--- config.mk ---
export PLATFORM = ihp-sg13g2
export DESIGN_NAME = ysyx_23060184_clint_flat
export DESIGN_NICKNAME = d
export VERILOG_FILES = /design/src/rtl/ysyx_23060184_clint_if.sv /design/src/rtl/ysyx_23060184_clint.sv /design/src/flat_wrapper.sv
export SDC_FILE = /design/constraint.sdc
export NUM_CORES = 1
export LEC_CHECK = 0
export BUFFER_PORTS_ARGS = -buffer_cell sg13g2_buf_2
export CAP_MARGIN = 20
export CORE_MARGIN = 20
export CORE_UTILIZATION = 50
export CTS_CLUSTER_DIAMETER = 40
export DETAILED_ROUTE_END_ITERATION = 8
export PLACE_DENSITY = 0.7
export SLEW_MARGIN = 20
export SYNTH_ARGS = -nofsm -noshare
export SYNTH_HDL_FRONTEND = slang
export SYNTH_SLANG_ARGS = --single-unit
--- constraint.sdc ---
create_clock -name clk -period 2.7 [get_ports clk]
set_input_delay 0.675 -clock clk [delete_from_list [all_inputs] [get_ports clk]]
set_output_delay 0.675 -clock clk [all_outputs]
set_load 0.005 [all_outputs]
--- src/rtl/ysyx_23060184_clint_if.sv ---
// Bus bundle for the CLINT register port: AXI-lite style read channel
// (ar/r) and write channels (aw/w/b).
//   slave  : seen by the CLINT (addresses, write data, ready-to-accept responses in)
//   master : seen by the requester (the mirror image)
interface ysyx_23060184_clint_if #(
  parameter int unsigned DATA_WIDTH = 32
);
  logic [31:0]             araddr;
  logic                    arvalid;
  logic                    arready;
  logic [DATA_WIDTH-1:0]   rdata;
  logic [1:0]              rresp;
  logic                    rvalid;
  logic                    rready;
  logic [31:0]             awaddr;
  logic                    awvalid;
  logic                    awready;
  logic [DATA_WIDTH-1:0]   wdata;
  logic [DATA_WIDTH/8-1:0] wstrb;
  logic                    wvalid;
  logic                    wready;
  logic [1:0]              bresp;
  logic                    bvalid;
  logic                    bready;

  modport slave (
    input  araddr, arvalid, rready, awaddr, awvalid, wdata, wstrb, wvalid, bready,
    output arready, rdata, rresp, rvalid, awready, wready, bresp, bvalid
  );

  modport master (
    output araddr, arvalid, rready, awaddr, awvalid, wdata, wstrb, wvalid, bready,
    input  arready, rdata, rresp, rvalid, awready, wready, bresp, bvalid
  );
endinterface

--- src/rtl/ysyx_23060184_clint.sv ---
// Core-local interruptor: free-running 64-bit mtime with a prescaler, a 64-bit
// mtimecmp, and a registered machine timer interrupt (mtip = mtime >= mtimecmp).
// Registers are reached through an AXI-lite style slave port with independent
// read and write state machines.
//   clk  : clock, all state on posedge
//   rst  : synchronous active-high reset
//   bus  : register bus (slave modport); registers are 32-bit halves, so
//          DATA_WIDTH is expected to be 32
//   mtip : machine timer interrupt pending
module ysyx_23060184_clint #(
  parameter int unsigned DATA_WIDTH = 32,
  parameter logic [31:0] BASE       = 32'h0200_0000,
  parameter int unsigned PRESCALE   = 1
) (
  input  logic                        clk,
  input  logic                        rst,
  ysyx_23060184_clint_if.slave        bus,
  output logic                        mtip
);

  localparam logic [1:0] RespOkay   = 2'b00;
  localparam logic [1:0] RespSlvErr = 2'b10;

  typedef enum logic [2:0] {RegNone, RegCmpLo, RegCmpHi, RegTimeLo, RegTimeHi} reg_sel_e;
  typedef enum logic {StRIdle, StRResp} rd_state_e;
  typedef enum logic [1:0] {StWIdle, StWData, StWAddr, StWResp} wr_state_e;

  function automatic reg_sel_e decode(logic [31:0] addr);
    logic [31:0] off;
    off = addr - BASE;
    if (addr[1:0] != 2'b00) return RegNone;
    case (off)
      32'h0000_4000: return RegCmpLo;
      32'h0000_4004: return RegCmpHi;
      32'h0000_BFF8: return RegTimeLo;
      32'h0000_BFFC: return RegTimeHi;
      default:       return RegNone;
    endcase
  endfunction

  function automatic logic [31:0] merge(logic [31:0] old, logic [DATA_WIDTH-1:0] data,
                                        logic [DATA_WIDTH/8-1:0] strb);
    logic [31:0] res;
    res = old;
    for (int b = 0; b < 4; b++) begin
      if (strb[b]) res[8*b +: 8] = data[8*b +: 8];
    end
    return res;
  endfunction

  // Timer state
  logic [63:0] mtime_q, mtime_d;
  logic [63:0] mtimecmp_q, mtimecmp_d;
  logic [31:0] presc_q, presc_d;
  logic        mtip_q;
  logic        tick;

  // Read side
  rd_state_e             rd_state_q, rd_state_d;
  logic [DATA_WIDTH-1:0] rdata_q;
  logic [1:0]            rresp_q;
  logic [31:0]           rd_word;
  logic                  rd_hit;
  logic                  rd_capture;

  // Write side
  wr_state_e               wr_state_q, wr_state_d;
  logic [31:0]             awaddr_q;
  logic [DATA_WIDTH-1:0]   wdata_q;
  logic [DATA_WIDTH/8-1:0] wstrb_q;
  logic [1:0]              bresp_q;
  logic                    wr_commit;
  logic [31:0]             wr_addr;
  logic [DATA_WIDTH-1:0]   wr_data;
  logic [DATA_WIDTH/8-1:0] wr_strb;
  reg_sel_e                wr_sel;

  // ---------------------------------------------------------------- read FSM
  always_ff @(posedge clk) begin
    if (rst) rd_state_q <= StRIdle;
    else     rd_state_q <= rd_state_d;
  end

  always_comb begin
    rd_state_d = rd_state_q;
    unique case (rd_state_q)
      StRIdle: if (bus.arvalid) rd_state_d = StRResp;
      StRResp: if (bus.rready)  rd_state_d = StRIdle;
    endcase
  end

  always_comb begin
    bus.arready = (rd_state_q == StRIdle);
    bus.rvalid  = (rd_state_q == StRResp);
    bus.rdata   = rdata_q;
    bus.rresp   = rresp_q;
  end

  assign rd_capture = (rd_state_q == StRIdle) && bus.arvalid;

  always_comb begin
    rd_word = '0;
    rd_hit  = 1'b1;
    case (decode(bus.araddr))
      RegCmpLo:  rd_word = mtimecmp_q[31:0];
      RegCmpHi:  rd_word = mtimecmp_q[63:32];
      RegTimeLo: rd_word = mtime_q[31:0];
      RegTimeHi: rd_word = mtime_q[63:32];
      default:   rd_hit  = 1'b0;
    endcase
  end

  // Captured from the pre-update register values, so a read coinciding with
  // a commit to the same register returns the old contents.
  always_ff @(posedge clk) begin
    if (rst) begin
      rdata_q <= '0;
      rresp_q <= RespOkay;
    end else if (rd_capture) begin
      rdata_q <= DATA_WIDTH'(rd_word);
      rresp_q <= rd_hit ? RespOkay : RespSlvErr;
    end
  end

  // --------------------------------------------------------------- write FSM
  always_ff @(posedge clk) begin
    if (rst) wr_state_q <= StWIdle;
    else     wr_state_q <= wr_state_d;
  end

  always_comb begin
    wr_state_d = wr_state_q;
    unique case (wr_state_q)
      StWIdle: begin
        if (bus.awvalid && bus.wvalid) wr_state_d = StWResp;
        else if (bus.awvalid)          wr_state_d = StWData;
        else if (bus.wvalid)           wr_state_d = StWAddr;
      end
      StWData: if (bus.wvalid)  wr_state_d = StWResp;
      StWAddr: if (bus.awvalid) wr_state_d = StWResp;
      StWResp: if (bus.bready)  wr_state_d = StWIdle;
    endcase
  end

  always_comb begin
    bus.awready = (wr_state_q == StWIdle) || (wr_state_q == StWAddr);
    bus.wready  = (wr_state_q == StWIdle) || (wr_state_q == StWData);
    bus.bvalid  = (wr_state_q == StWResp);
    bus.bresp   = bresp_q;
  end

  // Pick the address/data halves from the live bus or from whichever half was
  // latched while waiting for its partner.
  always_comb begin
    wr_commit = 1'b0;
    wr_addr   = bus.awaddr;
    wr_data   = bus.wdata;
    wr_strb   = bus.wstrb;
    unique case (wr_state_q)
      StWIdle: wr_commit = bus.awvalid && bus.wvalid;
      StWData: begin
        wr_commit = bus.wvalid;
        wr_addr   = awaddr_q;
      end
      StWAddr: begin
        wr_commit = bus.awvalid;
        wr_data   = wdata_q;
        wr_strb   = wstrb_q;
      end
      StWResp: wr_commit = 1'b0;
    endcase
  end

  assign wr_sel = decode(wr_addr);

  always_ff @(posedge clk) begin
    if (rst) begin
      awaddr_q <= '0;
      wdata_q  <= '0;
      wstrb_q  <= '0;
      bresp_q  <= RespOkay;
    end else begin
      if (wr_state_q == StWIdle && bus.awvalid && !bus.wvalid) awaddr_q <= bus.awaddr;
      if (wr_state_q == StWIdle && bus.wvalid && !bus.awvalid) begin
        wdata_q <= bus.wdata;
        wstrb_q <= bus.wstrb;
      end
      if (wr_commit) bresp_q <= (wr_sel == RegNone) ? RespSlvErr : RespOkay;
    end
  end

  // ------------------------------------------------------------------- timer
  assign tick = (presc_q == 32'(PRESCALE - 1));

  // A commit to mtime merges into the pre-tick value, dropping that tick.
  always_comb begin
    presc_d    = tick ? 32'd0 : presc_q + 32'd1;
    mtime_d    = tick ? mtime_q + 64'd1 : mtime_q;
    mtimecmp_d = mtimecmp_q;
    if (wr_commit) begin
      case (wr_sel)
        RegCmpLo:  mtimecmp_d[31:0]  = merge(mtimecmp_q[31:0], wr_data, wr_strb);
        RegCmpHi:  mtimecmp_d[63:32] = merge(mtimecmp_q[63:32], wr_data, wr_strb);
        RegTimeLo: mtime_d = {mtime_q[63:32], merge(mtime_q[31:0], wr_data, wr_strb)};
        RegTimeHi: mtime_d = {merge(mtime_q[63:32], wr_data, wr_strb), mtime_q[31:0]};
        default:   ;
      endcase
    end
  end

  always_ff @(posedge clk) begin
    if (rst) begin
      mtime_q    <= '0;
      mtimecmp_q <= '1;
      presc_q    <= '0;
      mtip_q     <= 1'b0;
    end else begin
      mtime_q    <= mtime_d;
      mtimecmp_q <= mtimecmp_d;
      presc_q    <= presc_d;
      mtip_q     <= (mtime_q >= mtimecmp_q);
    end
  end

  assign mtip = mtip_q;

endmodule

--- src/flat_wrapper.sv ---
// flat-port wrapper written by rule: the top's interface ports become plain ports
module ysyx_23060184_clint_flat 
#(
  parameter int unsigned DATA_WIDTH = 32,
  parameter logic [31:0] BASE       = 32'h0200_0000,
  parameter int unsigned PRESCALE   = 1
)
  (clk, rst, mtip, bus_araddr, bus_arvalid, bus_rready, bus_awaddr, bus_awvalid, bus_wdata, bus_wstrb, bus_wvalid, bus_bready, bus_arready, bus_rdata, bus_rresp, bus_rvalid, bus_awready, bus_wready, bus_bresp, bus_bvalid);
  ysyx_23060184_clint_if #(.DATA_WIDTH(DATA_WIDTH)) bus_i ();
  input  logic clk;
  input  logic rst;
  output logic mtip;
  input wire logic [$bits(bus_i.araddr)-1:0] bus_araddr;
  input wire logic [$bits(bus_i.arvalid)-1:0] bus_arvalid;
  input wire logic [$bits(bus_i.rready)-1:0] bus_rready;
  input wire logic [$bits(bus_i.awaddr)-1:0] bus_awaddr;
  input wire logic [$bits(bus_i.awvalid)-1:0] bus_awvalid;
  input wire logic [$bits(bus_i.wdata)-1:0] bus_wdata;
  input wire logic [$bits(bus_i.wstrb)-1:0] bus_wstrb;
  input wire logic [$bits(bus_i.wvalid)-1:0] bus_wvalid;
  input wire logic [$bits(bus_i.bready)-1:0] bus_bready;
  output wire logic [$bits(bus_i.arready)-1:0] bus_arready;
  output wire logic [$bits(bus_i.rdata)-1:0] bus_rdata;
  output wire logic [$bits(bus_i.rresp)-1:0] bus_rresp;
  output wire logic [$bits(bus_i.rvalid)-1:0] bus_rvalid;
  output wire logic [$bits(bus_i.awready)-1:0] bus_awready;
  output wire logic [$bits(bus_i.wready)-1:0] bus_wready;
  output wire logic [$bits(bus_i.bresp)-1:0] bus_bresp;
  output wire logic [$bits(bus_i.bvalid)-1:0] bus_bvalid;
  assign bus_i.araddr = bus_araddr;
  assign bus_i.arvalid = bus_arvalid;
  assign bus_i.rready = bus_rready;
  assign bus_i.awaddr = bus_awaddr;
  assign bus_i.awvalid = bus_awvalid;
  assign bus_i.wdata = bus_wdata;
  assign bus_i.wstrb = bus_wstrb;
  assign bus_i.wvalid = bus_wvalid;
  assign bus_i.bready = bus_bready;
  assign bus_arready = bus_i.arready;
  assign bus_rdata = bus_i.rdata;
  assign bus_rresp = bus_i.rresp;
  assign bus_rvalid = bus_i.rvalid;
  assign bus_awready = bus_i.awready;
  assign bus_wready = bus_i.wready;
  assign bus_bresp = bus_i.bresp;
  assign bus_bvalid = bus_i.bvalid;
  ysyx_23060184_clint #(.DATA_WIDTH(DATA_WIDTH), .BASE(BASE), .PRESCALE(PRESCALE)) u_core (.clk(clk), .rst(rst), .bus(bus_i), .mtip(mtip));
endmodule
; After elaboration in Yosys (flattened, before gate mapping)
; Cells that the tools add are included.
[totals]
ff_bits = 268
out_inout_bits = 42
elab_cells = 132
[op_classes]
add_sub_neg = 4
order_cmp = 1
n_eq_ne = 33
n_mux = 33
n_bitwise = 1
reduce_logical = 34
[op_table]
columns = operator, n
row1 = $eq 32x15->1 const B, 4
row2 = $eq 32x16->1 const B, 4
row3 = $mux 64, 2
row4 = $pmux 32 s4, 1
row5 = $pmux 64 s2, 1
row6 = $add 64x1->64 const B, 1
row7 = $ge 64x64->1, 1
row8 = $mux 32, 2
row9 = $sub 32x26->32 const B, 2
row10 = $add 32x1->32 const B, 1
row11 = $logic_not 32->1, 1
row12 = $mux 8, 4
row13 = $ne 3x3->1 const B, 8
row14 = $pmux 3 s4, 2
row15 = $reduce_and 3->1, 8
row16 = $mux 2, 8
row17 = $reduce_and 2->1, 8
row18 = $eq 3x2->1 const B, 4
row19 = $mux 3, 4
row20 = $ne 2x2->1 const B, 5
row21 = $pmux 2 s4, 1
row22 = $eq 3x1->1 const B, 2
row23 = $eq 3x3->1 const B, 2
row24 = $logic_and 1x1->1, 6
row25 = 16 further kinds, 24

; Depth between registers and ports, before layout
; Gate-level depths: netlist of the first run.
[logic_depth]
word_depth = 9
mapped_depth = 14

; Worst setup path after synthesis of the first run
; OpenSTA, ideal clock, no wires.
[synth_path]
path_type = input -> register
startpoint = input port bus_awaddr[18]
endpoint = register u_core.mtime_q[23]
arrival_time_ns = 1.920
t_required_ns = 2.562
setup_slack_ns = 0.642
stages = 11
path_buffers = 3
cell_sequence = or4_1 nor4_1 nand4_1 a21o_1 buf_2 nor2_1 buf_4 and2_1 buf_2 nor3_1 nor4_1
[synth_between]
elab_chain_len = 8
elab_cells_between_ends = 15
cone_classes = 1 x add/sub / 8 x eq/ne / 5 x mux / 1 x reduce/logical
[synth_rtl]
columns = element, line_no
row1 = from (decl), flat_wrapper.sv:16  ; input wire logic [$bits(bus_i.awaddr)-1:0] bus_awaddr;
row2 = $mux 32 (*), ysyx_23060184_clint.sv:159  ; unique case (wr_state_q)
row3 = $sub 32x26->32 (*), ysyx_23060184_clint.sv:30  ; off = addr - BASE;
row4 = $eq 32x16->1 or $eq 32x15->1 (tied branches), ysyx_23060184_clint.sv:32  ; case (off)
row5 = $pmux 3 s4 (*), ysyx_23060184_clint.sv:32
row6 = $mux 3 (*), ysyx_23060184_clint.sv:32
row7 = $eq 3x3->1 or $eq 3x2->1 (tied branches), ysyx_23060184_clint.sv:201  ; case (wr_sel)
row8 = $pmux 64 s2 (tied with other cells), ysyx_23060184_clint.sv:201
row9 = $mux 64 or $reduce_and 2->1 (tied branches), --
row10 = to (signal assigned), ysyx_23060184_clint.sv:218  ; mtime_q <= mtime_d;
row11 = to (decl), ysyx_23060184_clint.sv:52  ; logic [63:0] mtime_q, mtime_d;
; Mark *: on every way between the ends. The rest lies on a longest branch, timed or not.
; A chain may end at the register's enable or synchronous reset.

; Worst setup path after layout of the first run
[layout_path]
startpoint = register u_core.mtime_q[7]
endpoint = register u_core.mtime_q[38]
[layout_between]
elab_chain_len = 4
[layout_rtl]
columns = element, line_no
row1 = $add 64x1->64 (*), ysyx_23060184_clint.sv:198  ; mtime_d = tick ? mtime_q + 64'd1 : mtime_q;
row2 = $mux 64 (*), ysyx_23060184_clint.sv:198
row3 = $pmux 64 s2, ysyx_23060184_clint.sv:201
row4 = $mux 64 (*), ysyx_23060184_clint.sv:200  ; if (wr_commit) begin
; Marks and branches as above.

==> results of run 1 <==
-- path summary, 6_finish.rpt --
kind	from	endpoint	slack [ns]	depth (start not counted)
max	u_core.mtime_q[7]	u_core.mtime_q[38]	0.50	10
min	u_core.bus.rdata[26]	u_core.bus.rdata[26]	0.29	2
max reg2reg	u_core.mtime_q[7]	u_core.mtime_q[38]	0.50	10
min reg2reg	u_core.bus.rdata[26]	u_core.bus.rdata[26]	0.29	2
-- critical path: cells and delay by family (launching register included) --
kind	cells	cell delay, ns
AO/OA/AOI/OAI	1	0.10
XOR/XNOR	1	0.17
buffers and inverters	2	0.39
flip-flops	1	0.25
AND/OR/NAND/NOR	6	1.17
-- layout make-up --
| cell class | count | area share |
|---|---|---|
| tie | 268 | 0.0528 |
| inverter | 58 | 0.00858 |
| clock inverter | 28 | 0.00527 |
| clock buffer | 90 | 0.106 |
| sequential | 266 | 0.354 |
| multi-input combinational | 1502 | 0.399 |
| timing repair buffer | 325 | 0.0749 |
-- placed cells by master, fill, tap and decap left out, types with 3 or more instances in the layout --
cell type | Yosys | routed
sg13g2_a21o_1 | 19 | 19
sg13g2_a21oi_1 | 229 | 229
sg13g2_a221oi_1 | 58 | 58
sg13g2_a22oi_1 | 57 | 57
sg13g2_and2_1 | 42 | 42
sg13g2_and3_1 | 16 | 16
sg13g2_and4_1 | 22 | 22
sg13g2_buf_1 | 179 | 154
sg13g2_buf_16 | 0 | 81
sg13g2_buf_2 | 66 | 163
sg13g2_buf_4 | 29 | 3
sg13g2_buf_8 | 8 | 14
sg13g2_dfrbpq_1 | 266 | 266
sg13g2_inv_1 | 58 | 71
sg13g2_inv_2 | 0 | 11
sg13g2_inv_4 | 0 | 4
sg13g2_mux2_1 | 44 | 44
sg13g2_nand2_1 | 277 | 277
sg13g2_nand2b_1 | 48 | 48
sg13g2_nand3_1 | 46 | 46
sg13g2_nand3b_1 | 7 | 7
sg13g2_nand4_1 | 37 | 37
sg13g2_nor2_1 | 164 | 164
sg13g2_nor2_2 | 3 | 3
sg13g2_nor2b_1 | 87 | 87
sg13g2_nor3_1 | 68 | 68
sg13g2_nor4_1 | 61 | 61
sg13g2_nor4_2 | 14 | 14
sg13g2_o21ai_1 | 113 | 113
sg13g2_or2_1 | 12 | 12
sg13g2_or3_1 | 8 | 8
sg13g2_or4_1 | 11 | 11
sg13g2_tiehi | 1 | 266
sg13g2_xnor2_1 | 25 | 25
sg13g2_xor2_1 | 28 | 28
-- routing by layer --
metal | global-route usage | routed length [µm] | vias to the layer above
Metal1 | - | - | 8015
Metal5 | 0 | 36 | -
Metal4 | 0.00246 | 3040 | 10
Metal3 | 0.193 | 34200 | 551
Metal2 | 0.253 | 32700 | 7061
-- power groups by stage --
stage / logic, µW / clock network (µW) / registers [µW]
after floorplan: 282 / 0 / 5340
after global placement: 467 / 0 / 5340
after detailed placement: 472 / 0 / 5340
after CTS: 474 / 6370 / 5310
after global routing: 538 / 6560 / 5310
final: 482 / 6350 / 5310
-- cell families after synthesis --
group           share of synthesized area
buf+inv                            0.0924
simple gates                        0.271
xor+xnor                           0.0252
flops                               0.427
compound gates                      0.158
mux                                0.0261
other cells                      0.000475
-- sequential cells by signal, indices dropped and copies added, names as in the netlist --
register           cells
u_core.wr_state_q      2
u_core.wstrb_q         4
u_core.bus.bresp       1
u_core.bus.rdata      32
u_core.mtimecmp_q     64
u_core.mtip            1
u_core.wdata_q        32
u_core.awaddr_q       32
u_core.mtime_q        64
u_core.presc_q        32
u_core.bus.rvalid      1
u_core.bus.rresp       1
-- per-stage QoR --
stage / hold slack [ns] / cell area (µm²) / std cells
2_1_floorplan: 0.275 / 32500 / 2376
5_1_grt: 0.308 / 36800 / 2537
6_report: 0.291 / 36800 / 2537
4_1_cts: 0.296 / 36800 / 2537
3_3_place_gp: 0.283 / 32700 / 2419
3_5_place_dp: 0.289 / 32700 / 2419
==> insert_results.sql, run 1 <==
INSERT INTO impl_metrics (metric_group, metric, value, unit) VALUES
('outcome', 'outcome', 'finished, violations left', ''),
('outcome', 'violations', 'max-fanout violations', ''),
('worst_hold_path', 'worst_hold_path_type', 'reg2reg', ''),
('yosys', 'ys_ff_latch', '266', ''),
('power_and_ir_drop', 'sw_frac_of_total', '0.170', ''),
('sta', 'hold_viol_final', '0', ''),
('final_layout', 'insertedDiodeCount', '0', ''),
('global_routing', 'number_of_antenna_violations_at_the_first_check_in_global_routing', '0', ''),
('sta', 'fin_tns_setup', '0', 'ns'),
('routing', 'detail_route.wl_per_cell', '27.6', 'µm'),
('global_routing', 'globalRouteOverflowTotal', '0', ''),
('final_layout', 'finish.net_count', '2604', ''),
('clock_network', 'cts_tree', 'done', ''),
('floorplanning', 'num_io_pins', '149', ''),
('yosys', 'synth_common_cells', 'sg13g2_nand2_1 (277), sg13g2_dfrbpq_1 (266), sg13g2_a21oi_1 (229), sg13g2_buf_1 (179), sg13g2_nor2_1 (164)', ''),
('floorplanning', 'die-area', '82500', 'µm²'),
('final_layout', 'multiInputGateArea', '14700', 'µm²'),
('clock_network', 'clockBufferDepth', '3', ''),
('clock_network', 'hold_buf_count_cts', '0', ''),
('global_routing', 'grt_pass1_wl', '107000', 'µm'),
('critical_path', 'crit_required', '2.96', 'ns'),
('sta', 'fanout_violations', '1', ''),
('yosys', 'synth-main-ff-cell', 'sg13g2_dfrbpq_1', ''),
('sta', 'setup_violations', '0', ''),
('critical_path', 'crit_path_start_kind', 'flip-flop', ''),
('sta', 'worst_slew_margin_rel', '0.732', ''),
('routing', 'detailed_route_wl', '70000', 'µm'),
('clock_network', 'cts-resized-gates', '0', ''),
('placed_design', 'dp_slack', '0.192', 'ns'),
('floorplanning', 'rows', '64', ''),
('clock_network', 'cts.repair_timing.setup_buffer_count', '0', ''),
('critical_path', 'crit_path_cell_trace', 'and2_1, nand4_1, nor4_2, nand4_1, buf_1, buf_1, nor4_1, xor2_1, a22oi_1, nor2_1', ''),
('yosys', 'mappedNetlistArea', '30600', 'µm²'),
('yosys', 'avgSynthCellArea', '14.5', 'µm²'),
('sta', 'finalCriticalPeriod', '2.20', 'ns'),
('routing', 'detail_route.drc_violations', '0', ''),
('sta', 'fmax', '454', 'MHz'),
('critical_path', 'critPathCaptureType', 'flip-flop', ''),
('yosys', 'synth_seq_area_share', '0.427', ''),
('power_and_ir_drop', 'leakagePower', '1.64', 'µW'),
('final_layout', 'drive_gt1_frac', '0.118', ''),
('critical_path', 'timing.setup.critical_path_class', 'reg2reg', ''),
('critical_path', 'cp_slowest_cell', 'sg13g2_nand4_1', ''),
('power_and_ir_drop', 'power.net_switching', '2060', 'µW'),
('sta', 'post_layout_worst_setup_margin', '0.496', 'ns'),
('floorplanning', 'floorplan.initialDensity', '0.512', ''),
('sta', 'tightest_slew', '0.673', 'ns'),
('power_and_ir_drop', 'vdd_ir_drop_max', '6.70', 'mV'),
('power_and_ir_drop', 'clock_network_fraction_of_design_power', '0.523', ''),
('clock_network', 'numCtsBuffers', '76', ''),
('final_layout', 'area.sequential', '13000', 'µm²'),
('yosys', 'synth_top_cell_area_share', '0.427', ''),
('yosys', 'gate_count_after_technology_mapping', '2110', ''),
('floorplanning', 'fp.coreArea', '59700', 'µm²'),
('routing', 'drtIter0Drc', '955', ''),
('yosys', 'netlist.top_cell.by_area', 'sg13g2_dfrbpq_1', ''),
('sta', 'fin_crit_sh', '0.816', ''),
('clock_network', 'cts_num_sinks', '266', ''),
('clock_network', 'clockRootBuffer', 'sg13g2_buf_8', ''),
('routing', 'vias', '15600', ''),
('floorplanning', 'die_h', '287', 'µm'),
('clock_network', 'clkLatencyLatePin', '0.39', 'ns'),
('final_layout', 'filler_cell_count', '3186', ''),
('critical_path', 'timing.critical_path.arrival', '2.46', 'ns'),
('floorplanning', 'well_tap_count', '0', ''),
('power_and_ir_drop', 'power.internal', '10100', 'µW'),
('sta', 'grt_setup_unrepaired', 'no', ''),
('power_and_ir_drop', 'share_seq_of_total_power', '0.437', ''),
('run', 'number_of_maximum_capacitance_constraint_violations', '0', ''),
('critical_path', 'cp_slowest_stage_delay', '0.33', 'ns'),
('placed_design', 'numPortBuffers', '146', '');
No activity file was read; power rests on OpenSTA's default activity.
==> inputs of run 2 (changes only) <==
Settings changed: PLACE_DENSITY 0.7 to 0.73.
Clock period 2.7 ns to 1.9 ns, I/O delays scaled along.
==> insert_results.sql, run 2 (synthesis gave the netlist of run 1 again) <==
INSERT INTO impl_metrics (metric_group, metric, value, unit) VALUES
('routing', 'drt_first_pass_iters', '5', ''),
('global_routing', 'grt_most_used_layer', 'Metal2', ''),
('final_layout', 'largest_registers', 'u_core.mtime_q (64), u_core.mtimecmp_q (64)', ''),
('global_routing', 'grt_pass1_vias', '16600', ''),
('routing', 'detail_route.drc_violations', '0', ''),
('routing', 'vias', '16800', ''),
('sta', 'fmax', '539', 'MHz'),
('sta', 'setup_violations', '0', ''),
('final_layout', 'drive_gt1_frac', '0.151', ''),
('routing', 'post_drt_via_cell_ratio', '6.16', ''),
('critical_path', 'crit_required', '2.13', 'ns'),
('placed_design', 'dp.final_hpwl', '58700', 'µm'),
('power_and_ir_drop', 'leakagePower', '1.56', 'µW'),
('critical_path', 'timing.critical_path.arrival', '2.08', 'ns'),
('global_routing', 'globalRouteOverflowTotal', '0', ''),
('power_and_ir_drop', 'vdd_ir_drop_max', '20.4', 'mV'),
('clock_network', 'clkLatencyLatePin', '0.39', 'ns'),
('critical_path', 'timing.setup.critical_path_class', 'reg2reg', ''),
('final_layout', 'insertedDiodeCount', '0', ''),
('final_layout', 'layout_common_cells', 'sg13g2_nand2_1 (271), sg13g2_buf_1 (267), sg13g2_tiehi (266)', ''),
('clock_network', 'clockRootBuffer', 'sg13g2_buf_8', ''),
('global_routing', 'number_of_antenna_violations_at_the_first_check_in_global_routing', '0', ''),
('global_routing', 'gr-usage-all-layers', '0.116', ''),
('clock_network', 'clockBufferDepth', '3', ''),
('floorplanning', 'rows', '64', ''),
('routing', 'drtIter0Drc', '1234', ''),
('floorplanning', 'die-area', '82500', 'µm²'),
('floorplanning', 'floorplan.initialDensity', '0.512', ''),
('sta', 'finalClockSkew', '0.00796', 'ns'),
('final_layout', 'flow.area_growth_from_synthesis', '27.4', '%'),
('sta', 'finalCriticalPeriod', '1.85', 'ns'),
('critical_path', 'crit_path_start_kind', 'flip-flop', ''),
('global_routing', 'grt.metal2_usage', '0.266', ''),
('final_layout', 'finish.net_count', '2793', ''),
('sta', 'report.final.slew_viol_count', '0', ''),
('sta', 'fin_crit_sh', '0.976', ''),
('sta', 'hold_viol_final', '0', ''),
('global_routing', 'grt_pass1_wl', '113000', 'µm'),
('sta', 'tightest_slew', '0.390', 'ns'),
('sta', 'post_layout_worst_setup_margin', '0.0452', 'ns'),
('routing', 'detailed_route_wl', '74500', 'µm'),
('outcome', 'violations', 'max-fanout violations', ''),
('clock_network', 'numCtsBuffers', '79', ''),
('critical_path', 'critPathCaptureType', 'flip-flop', ''),
('global_routing', 'groute.layer.metal3.usage', '0.200', ''),
('sta', 'grt_setup_unrepaired', 'yes', ''),
('global_routing', 'maximum_number_of_pins_on_one_net_before_global_route_repair', '17', ''),
('critical_path', 'critical_path.max_fanout', '7', ''),
('floorplanning', 'die_x', '287', 'µm'),
('routing', 'detail_route.wl_per_cell', '27.3', 'µm'),
('floorplanning', 'fp.coreArea', '59700', 'µm²'),
('sta', 'worst_slew_margin_rel', '0.844', ''),
('placed_design', 'finalWeightedCongestion', '0.550', ''),
('clock_network', 'cts_num_sinks', '266', ''),
('routing', 'drtAntennaViolNets', '0', ''),
('run', 'number_of_maximum_capacitance_constraint_violations', '0', ''),
('floorplanning', 'die_h', '287', 'µm'),
('clock_network', 'clk_pin_slew_worst_paths', '0.02', 'ns'),
('floorplanning', 'num_io_pins', '149', ''),
('global_routing', 'global_route.usage.metal4', '0.00576', ''),
('sta', 'fanout_violations', '1', ''),
('final_layout', 'final_common_cell', 'sg13g2_nand2_1', ''),
('outcome', 'outcome', 'finished, violations left', ''),
('power_and_ir_drop', 'power_density', '451', 'nW/µm²'),
('power_and_ir_drop', 'overall_power', '17600', 'µW'),
('floorplanning', 'well_tap_count', '0', ''),
('clock_network', 'cts-htree-levels', '4', ''),
('worst_hold_path', 'worst_hold_path_type', 'in2reg', ''),
('placed_design', 'numPortBuffers', '146', ''),
('placed_design', 'dp_slack', '-0.323', 'ns'),
('clock_network', 'cts_tree', 'done', '');
-- run 2: path summary, 6_finish.rpt --
check,startpoint,end,slack [ns],cells after the start
setup / recovery,u_core.awaddr_q[15],u_core.mtime_q[1],0.05,11
hold / removal,bus_bready,u_core.wr_state_q[1],0.24,2
hold reg to reg,u_core.bus.rdata[13],u_core.bus.rdata[13],0.29,2
setup reg to reg,u_core.awaddr_q[15],u_core.mtime_q[1],0.05,11
-- run 2: critical path: stages (launching register included) --
cell	delay, ns
sg13g2_dfrbpq_1	0.20
sg13g2_nand4_1	0.21
sg13g2_nor4_2	0.18
sg13g2_buf_1	0.12
sg13g2_and2_1	0.11
sg13g2_a22oi_1	0.14
sg13g2_nor2_1	0.08
sg13g2_buf_2	0.16
sg13g2_buf_2	0.16
sg13g2_a21o_1	0.09
sg13g2_a21oi_1	0.07
sg13g2_nor4_1	0.17
-- run 2: layer usage --
| layer | up-vias | wire length, µm | share of wire |
|---|---|---|---|
| Metal1 | 8405 | - | - |
| Metal2 | 7625 | 34500 | 0.46 |
| Metal3 | 738 | 35400 | 0.47 |
| Metal4 | 33 | 4350 | 0.058 |
| Metal5 | - | 379 | 0.0051 |
-- run 2: what timing repair did --
item	in CTS	in global routing
endpoints found under the hold margin	0	0
resized for setup	0	41
endpoints found under the setup margin	0	116
hold buffers	0	0
setup buffers	0	8
-- run 2: stage by stage --
stage / cells / utilization / TNS [ns] / cell area (µm²) / hold slack [ns]
2_1_floorplan: 2376 / - / 0 / 32500 / 0.275
3_3_place_gp: 2596 / 0.577 / -29.35 / 34400 / 0.281
3_5_place_dp: 2597 / 0.577 / -34.93 / 34400 / 0.287
4_1_cts: 2721 / 0.647 / 0 / 38600 / 0.206
5_1_grt: 2729 / 0.652 / -0.305 / 38900 / 0.196
6_report: 2729 / 0.652 / 0 / 38900 / 0.240
-- run 2: power breakdown --
part | internal (µW) | switching [µW] | total (µW)
combinational | 256 | 484 | 741
sequential | 7510 | 35.0 | 7550
clock | 6780 | 2480 | 9270
total | 14500 | 3000 | 17600
-- run 2: final cells by class --
type,instances,area [µm²]
Tie cell,268,1950
Inverter,58,316
Multi-Input combinational cell,1502,14900
Fill cell,2996,20700
Sequential cell,266,13000
Timing Repair Buffer,511,4540
Clock inverter,31,218
Clock buffer,93,4000
==> inputs of run 3 (changes only) <==
Settings changed: CAP_MARGIN 20 to 15, PLACE_DENSITY 0.73 to 0.7.
Clock period 1.9 ns to 2 ns, I/O delays scaled along.
==> insert_results.sql, run 3 (synthesis gave the netlist of run 1 again) <==
INSERT INTO impl_metrics (metric_group, metric, value, unit) VALUES
('outcome', 'outcome', 'finished, violations left', ''),
('outcome', 'violations', 'max-fanout violations', ''),
('global_routing', 'number_of_antenna_violations_at_the_first_check_in_global_routing', '0', ''),
('clock_network', 'cts_tree', 'done', ''),
('final_layout', 'multiInputGateArea', '14800', 'µm²'),
('floorplanning', 'fp.coreArea', '59700', 'µm²'),
('routing', 'drtIter0Drc', '1183', ''),
('routing', 'drtAntennaViolNets', '0', ''),
('sta', 'tightest_slew', '0.407', 'ns'),
('routing', 'detailed_route_wl', '73500', 'µm'),
('sta', 'fmax', '536', 'MHz'),
('placed_design', 'numPortBuffers', '146', ''),
('power_and_ir_drop', 'leakagePower', '1.57', 'µW'),
('final_layout', 'final_core_utilization', '0.648', ''),
('global_routing', 'maximum_number_of_pins_on_one_net_before_global_route_repair', '17', ''),
('floorplanning', 'num_io_pins', '149', ''),
('sta', 'finalCriticalPeriod', '1.86', 'ns'),
('routing', 'detail_route.wl_per_cell', '27.3', 'µm'),
('critical_path', 'setup.reg_to_reg.worst_slack', '0.14', 'ns'),
('final_layout', 'area.sequential', '13000', 'µm²'),
('critical_path', 'cp_slowest_cell', 'sg13g2_and3_2', ''),
('clock_network', 'clockRootBuffer', 'sg13g2_buf_8', ''),
('critical_path', 'crit_path_start_kind', 'flip-flop', ''),
('clock_network', 'clk_pin_slew_worst_paths', '0.02', 'ns'),
('final_layout', 'final_common_cell', 'sg13g2_nand2_1', ''),
('floorplanning', 'well_tap_count', '0', ''),
('power_and_ir_drop', 'power_density', '437', 'nW/µm²'),
('placed_design', 'dp.final_hpwl', '58400', 'µm'),
('sta', 'fanout_violations', '1', ''),
('sta', 'worst_slew_margin_rel', '0.838', ''),
('sta', 'post_layout_worst_setup_margin', '0.136', 'ns'),
('floorplanning', 'die_x', '287', 'µm'),
('final_layout', 'layout_common_cells', 'sg13g2_nand2_1 (276), sg13g2_dfrbpq_1 (266), sg13g2_tiehi (266)', ''),
('sta', 'hold_viol_final', '0', ''),
('clock_network', 'cts-htree-levels', '4', ''),
('routing', 'detail_route.drc_violations', '0', ''),
('power_and_ir_drop', 'vdd_ir_drop_max', '47.8', 'mV'),
('critical_path', 'cp_slowest_stage_delay', '0.23', 'ns'),
('worst_hold_path', 'worst_hold_path_type', 'in2reg', ''),
('global_routing', 'grt_pass1_wl', '112000', 'µm'),
('critical_path', 'critical_path_buf_inv_count', '3', ''),
('global_routing', 'gr-usage-all-layers', '0.116', ''),
('floorplanning', 'die_h', '287', 'µm'),
('clock_network', 'clkLatencyLatePin', '0.40', 'ns'),
('placed_design', 'dp_slack', '-0.260', 'ns'),
('clock_network', 'numCtsBuffers', '78', ''),
('routing', 'drt_first_pass_iters', '5', ''),
('final_layout', 'largest_registers', 'u_core.mtime_q (64), u_core.mtimecmp_q (64)', ''),
('critical_path', 'crit_required', '2.27', 'ns'),
('sta', 'grt_setup_unrepaired', 'no', ''),
('critical_path', 'critPathCaptureType', 'flip-flop', ''),
('routing', 'post_drt_via_cell_ratio', '6.11', ''),
('clock_network', 'hold_buf_count_cts', '0', ''),
('sta', 'finalClockSkew', '0.0159', 'ns'),
('critical_path', 'family_with_the_most_delay_on_the_worst_path', 'simple AND/OR/NAND/NOR gates', ''),
('final_layout', 'flow.area_growth_from_synthesis', '26.6', '%'),
('clock_network', 'clockBufferDepth', '3', ''),
('floorplanning', 'die-area', '82500', 'µm²'),
('critical_path', 'crit_path_cell_trace', 'nor4_2, nand4_1, buf_4, nor4_2, buf_2, buf_2, and3_1, and3_2, nand3_1, mux2_1, nand2b_1', ''),
('sta', 'fin_crit_sh', '0.932', ''),
('routing', 'vias', '16400', ''),
('final_layout', 'drive_gt1_frac', '0.143', ''),
('global_routing', 'grt_pass1_vias', '16300', ''),
('final_layout', 'finish.net_count', '2755', ''),
('clock_network', 'cts_num_sinks', '266', ''),
('sta', 'report.final.slew_viol_count', '0', ''),
('run', 'number_of_maximum_capacitance_constraint_violations', '0', ''),
('floorplanning', 'floorplan.initialDensity', '0.512', ''),
('critical_path', 'critical_path.max_fanout', '7', ''),
('global_routing', 'globalRouteOverflowTotal', '0', ''),
('placed_design', 'finalWeightedCongestion', '0.532', ''),
('sta', 'setup_violations', '0', ''),
('critical_path', 'timing.critical_path.arrival', '2.13', 'ns'),
('floorplanning', 'rows', '64', ''),
('final_layout', 'insertedDiodeCount', '0', ''),
('final_layout', 'filler_cell_count', '3039', ''),
('critical_path', 'timing.setup.critical_path_class', 'reg2reg', '');
[run 3: cell count changes in the layout (fill, tap and decap cells not counted), sizes merged]
| cell | previous run | this run |
|---|---|---|
| inv | 89 | 87 |
| buf | 604 | 567 |
[run 3: worst reg2reg max path: stages (launching register included)]
cell             delay (ns)
sg13g2_dfrbpq_1        0.20
sg13g2_nor4_2          0.16
sg13g2_nand4_1         0.17
sg13g2_buf_4           0.13
sg13g2_nor4_2          0.11
sg13g2_buf_2           0.13
sg13g2_buf_2           0.10
sg13g2_and3_1          0.15
sg13g2_and3_2          0.23
sg13g2_nand3_1         0.12
sg13g2_mux2_1          0.14
sg13g2_nand2b_1        0.08
[run 3: layout make-up]
cell class / instances / share of cell area
clock buffer: 93 / 0.106
tie: 268 / 0.0503
timing repair buffer: 474 / 0.111
multi-input combinational: 1502 / 0.382
sequential: 266 / 0.337
clock inverter: 29 / 0.00577
inverter: 58 / 0.00816
[run 3: path summary, 6_finish.rpt]
check	start	cells past startpoint	end
worst max-delay path	u_core.presc_q[19]	11	u_core.mtime_q[61]
worst max register to register	u_core.presc_q[19]	11	u_core.mtime_q[61]
worst min register to register	u_core.bus.rdata[14]	2	u_core.bus.rdata[14]
worst min-delay path	bus_bready	2	u_core.wr_state_q[0]
[run 3: routing by layer]
| layer | up-vias | global-route usage | wire length [µm] |
|---|---|---|---|
| Metal5 | - | 0.00143 | 374 |
| Metal1 | 8328 | - | - |
| Metal2 | 7499 | 0.268 | 34300 |
| Metal4 | 28 | 0.00456 | 3700 |
| Metal3 | 591 | 0.196 | 35200 |
[run 3: repair_timing]
| item | 4_1_cts | 5_1_grt |
|---|---|---|
| gates resized for setup | 1 | 12 |
| setup endpoints to repair | 6 | 50 |
| pin swaps | 2 | 7 |
| setup buffers | 1 | 4 |
[run 3: power breakdown]
part	internal (µW)	switching, µW
clock network	6630	2430
registers	7130	30.2
logic	237	453
[run 3: stage by stage]
step | TNS (ns) | std cells | hold slack [ns] | area [µm²] | power (µW)
2_1_floorplan | 0 | 2376 | 0.275 | 32500 | 7580
3_3_place_gp | -17.91 | 2562 | 0.282 | 34200 | 7870
3_5_place_dp | -23.10 | 2563 | 0.287 | 34200 | 7890
4_1_cts | 0 | 2686 | 0.226 | 38600 | 16900
5_1_grt | 0 | 2690 | 0.212 | 38700 | 17300
6_report | 0 | 2690 | 0.262 | 38700 | 16900
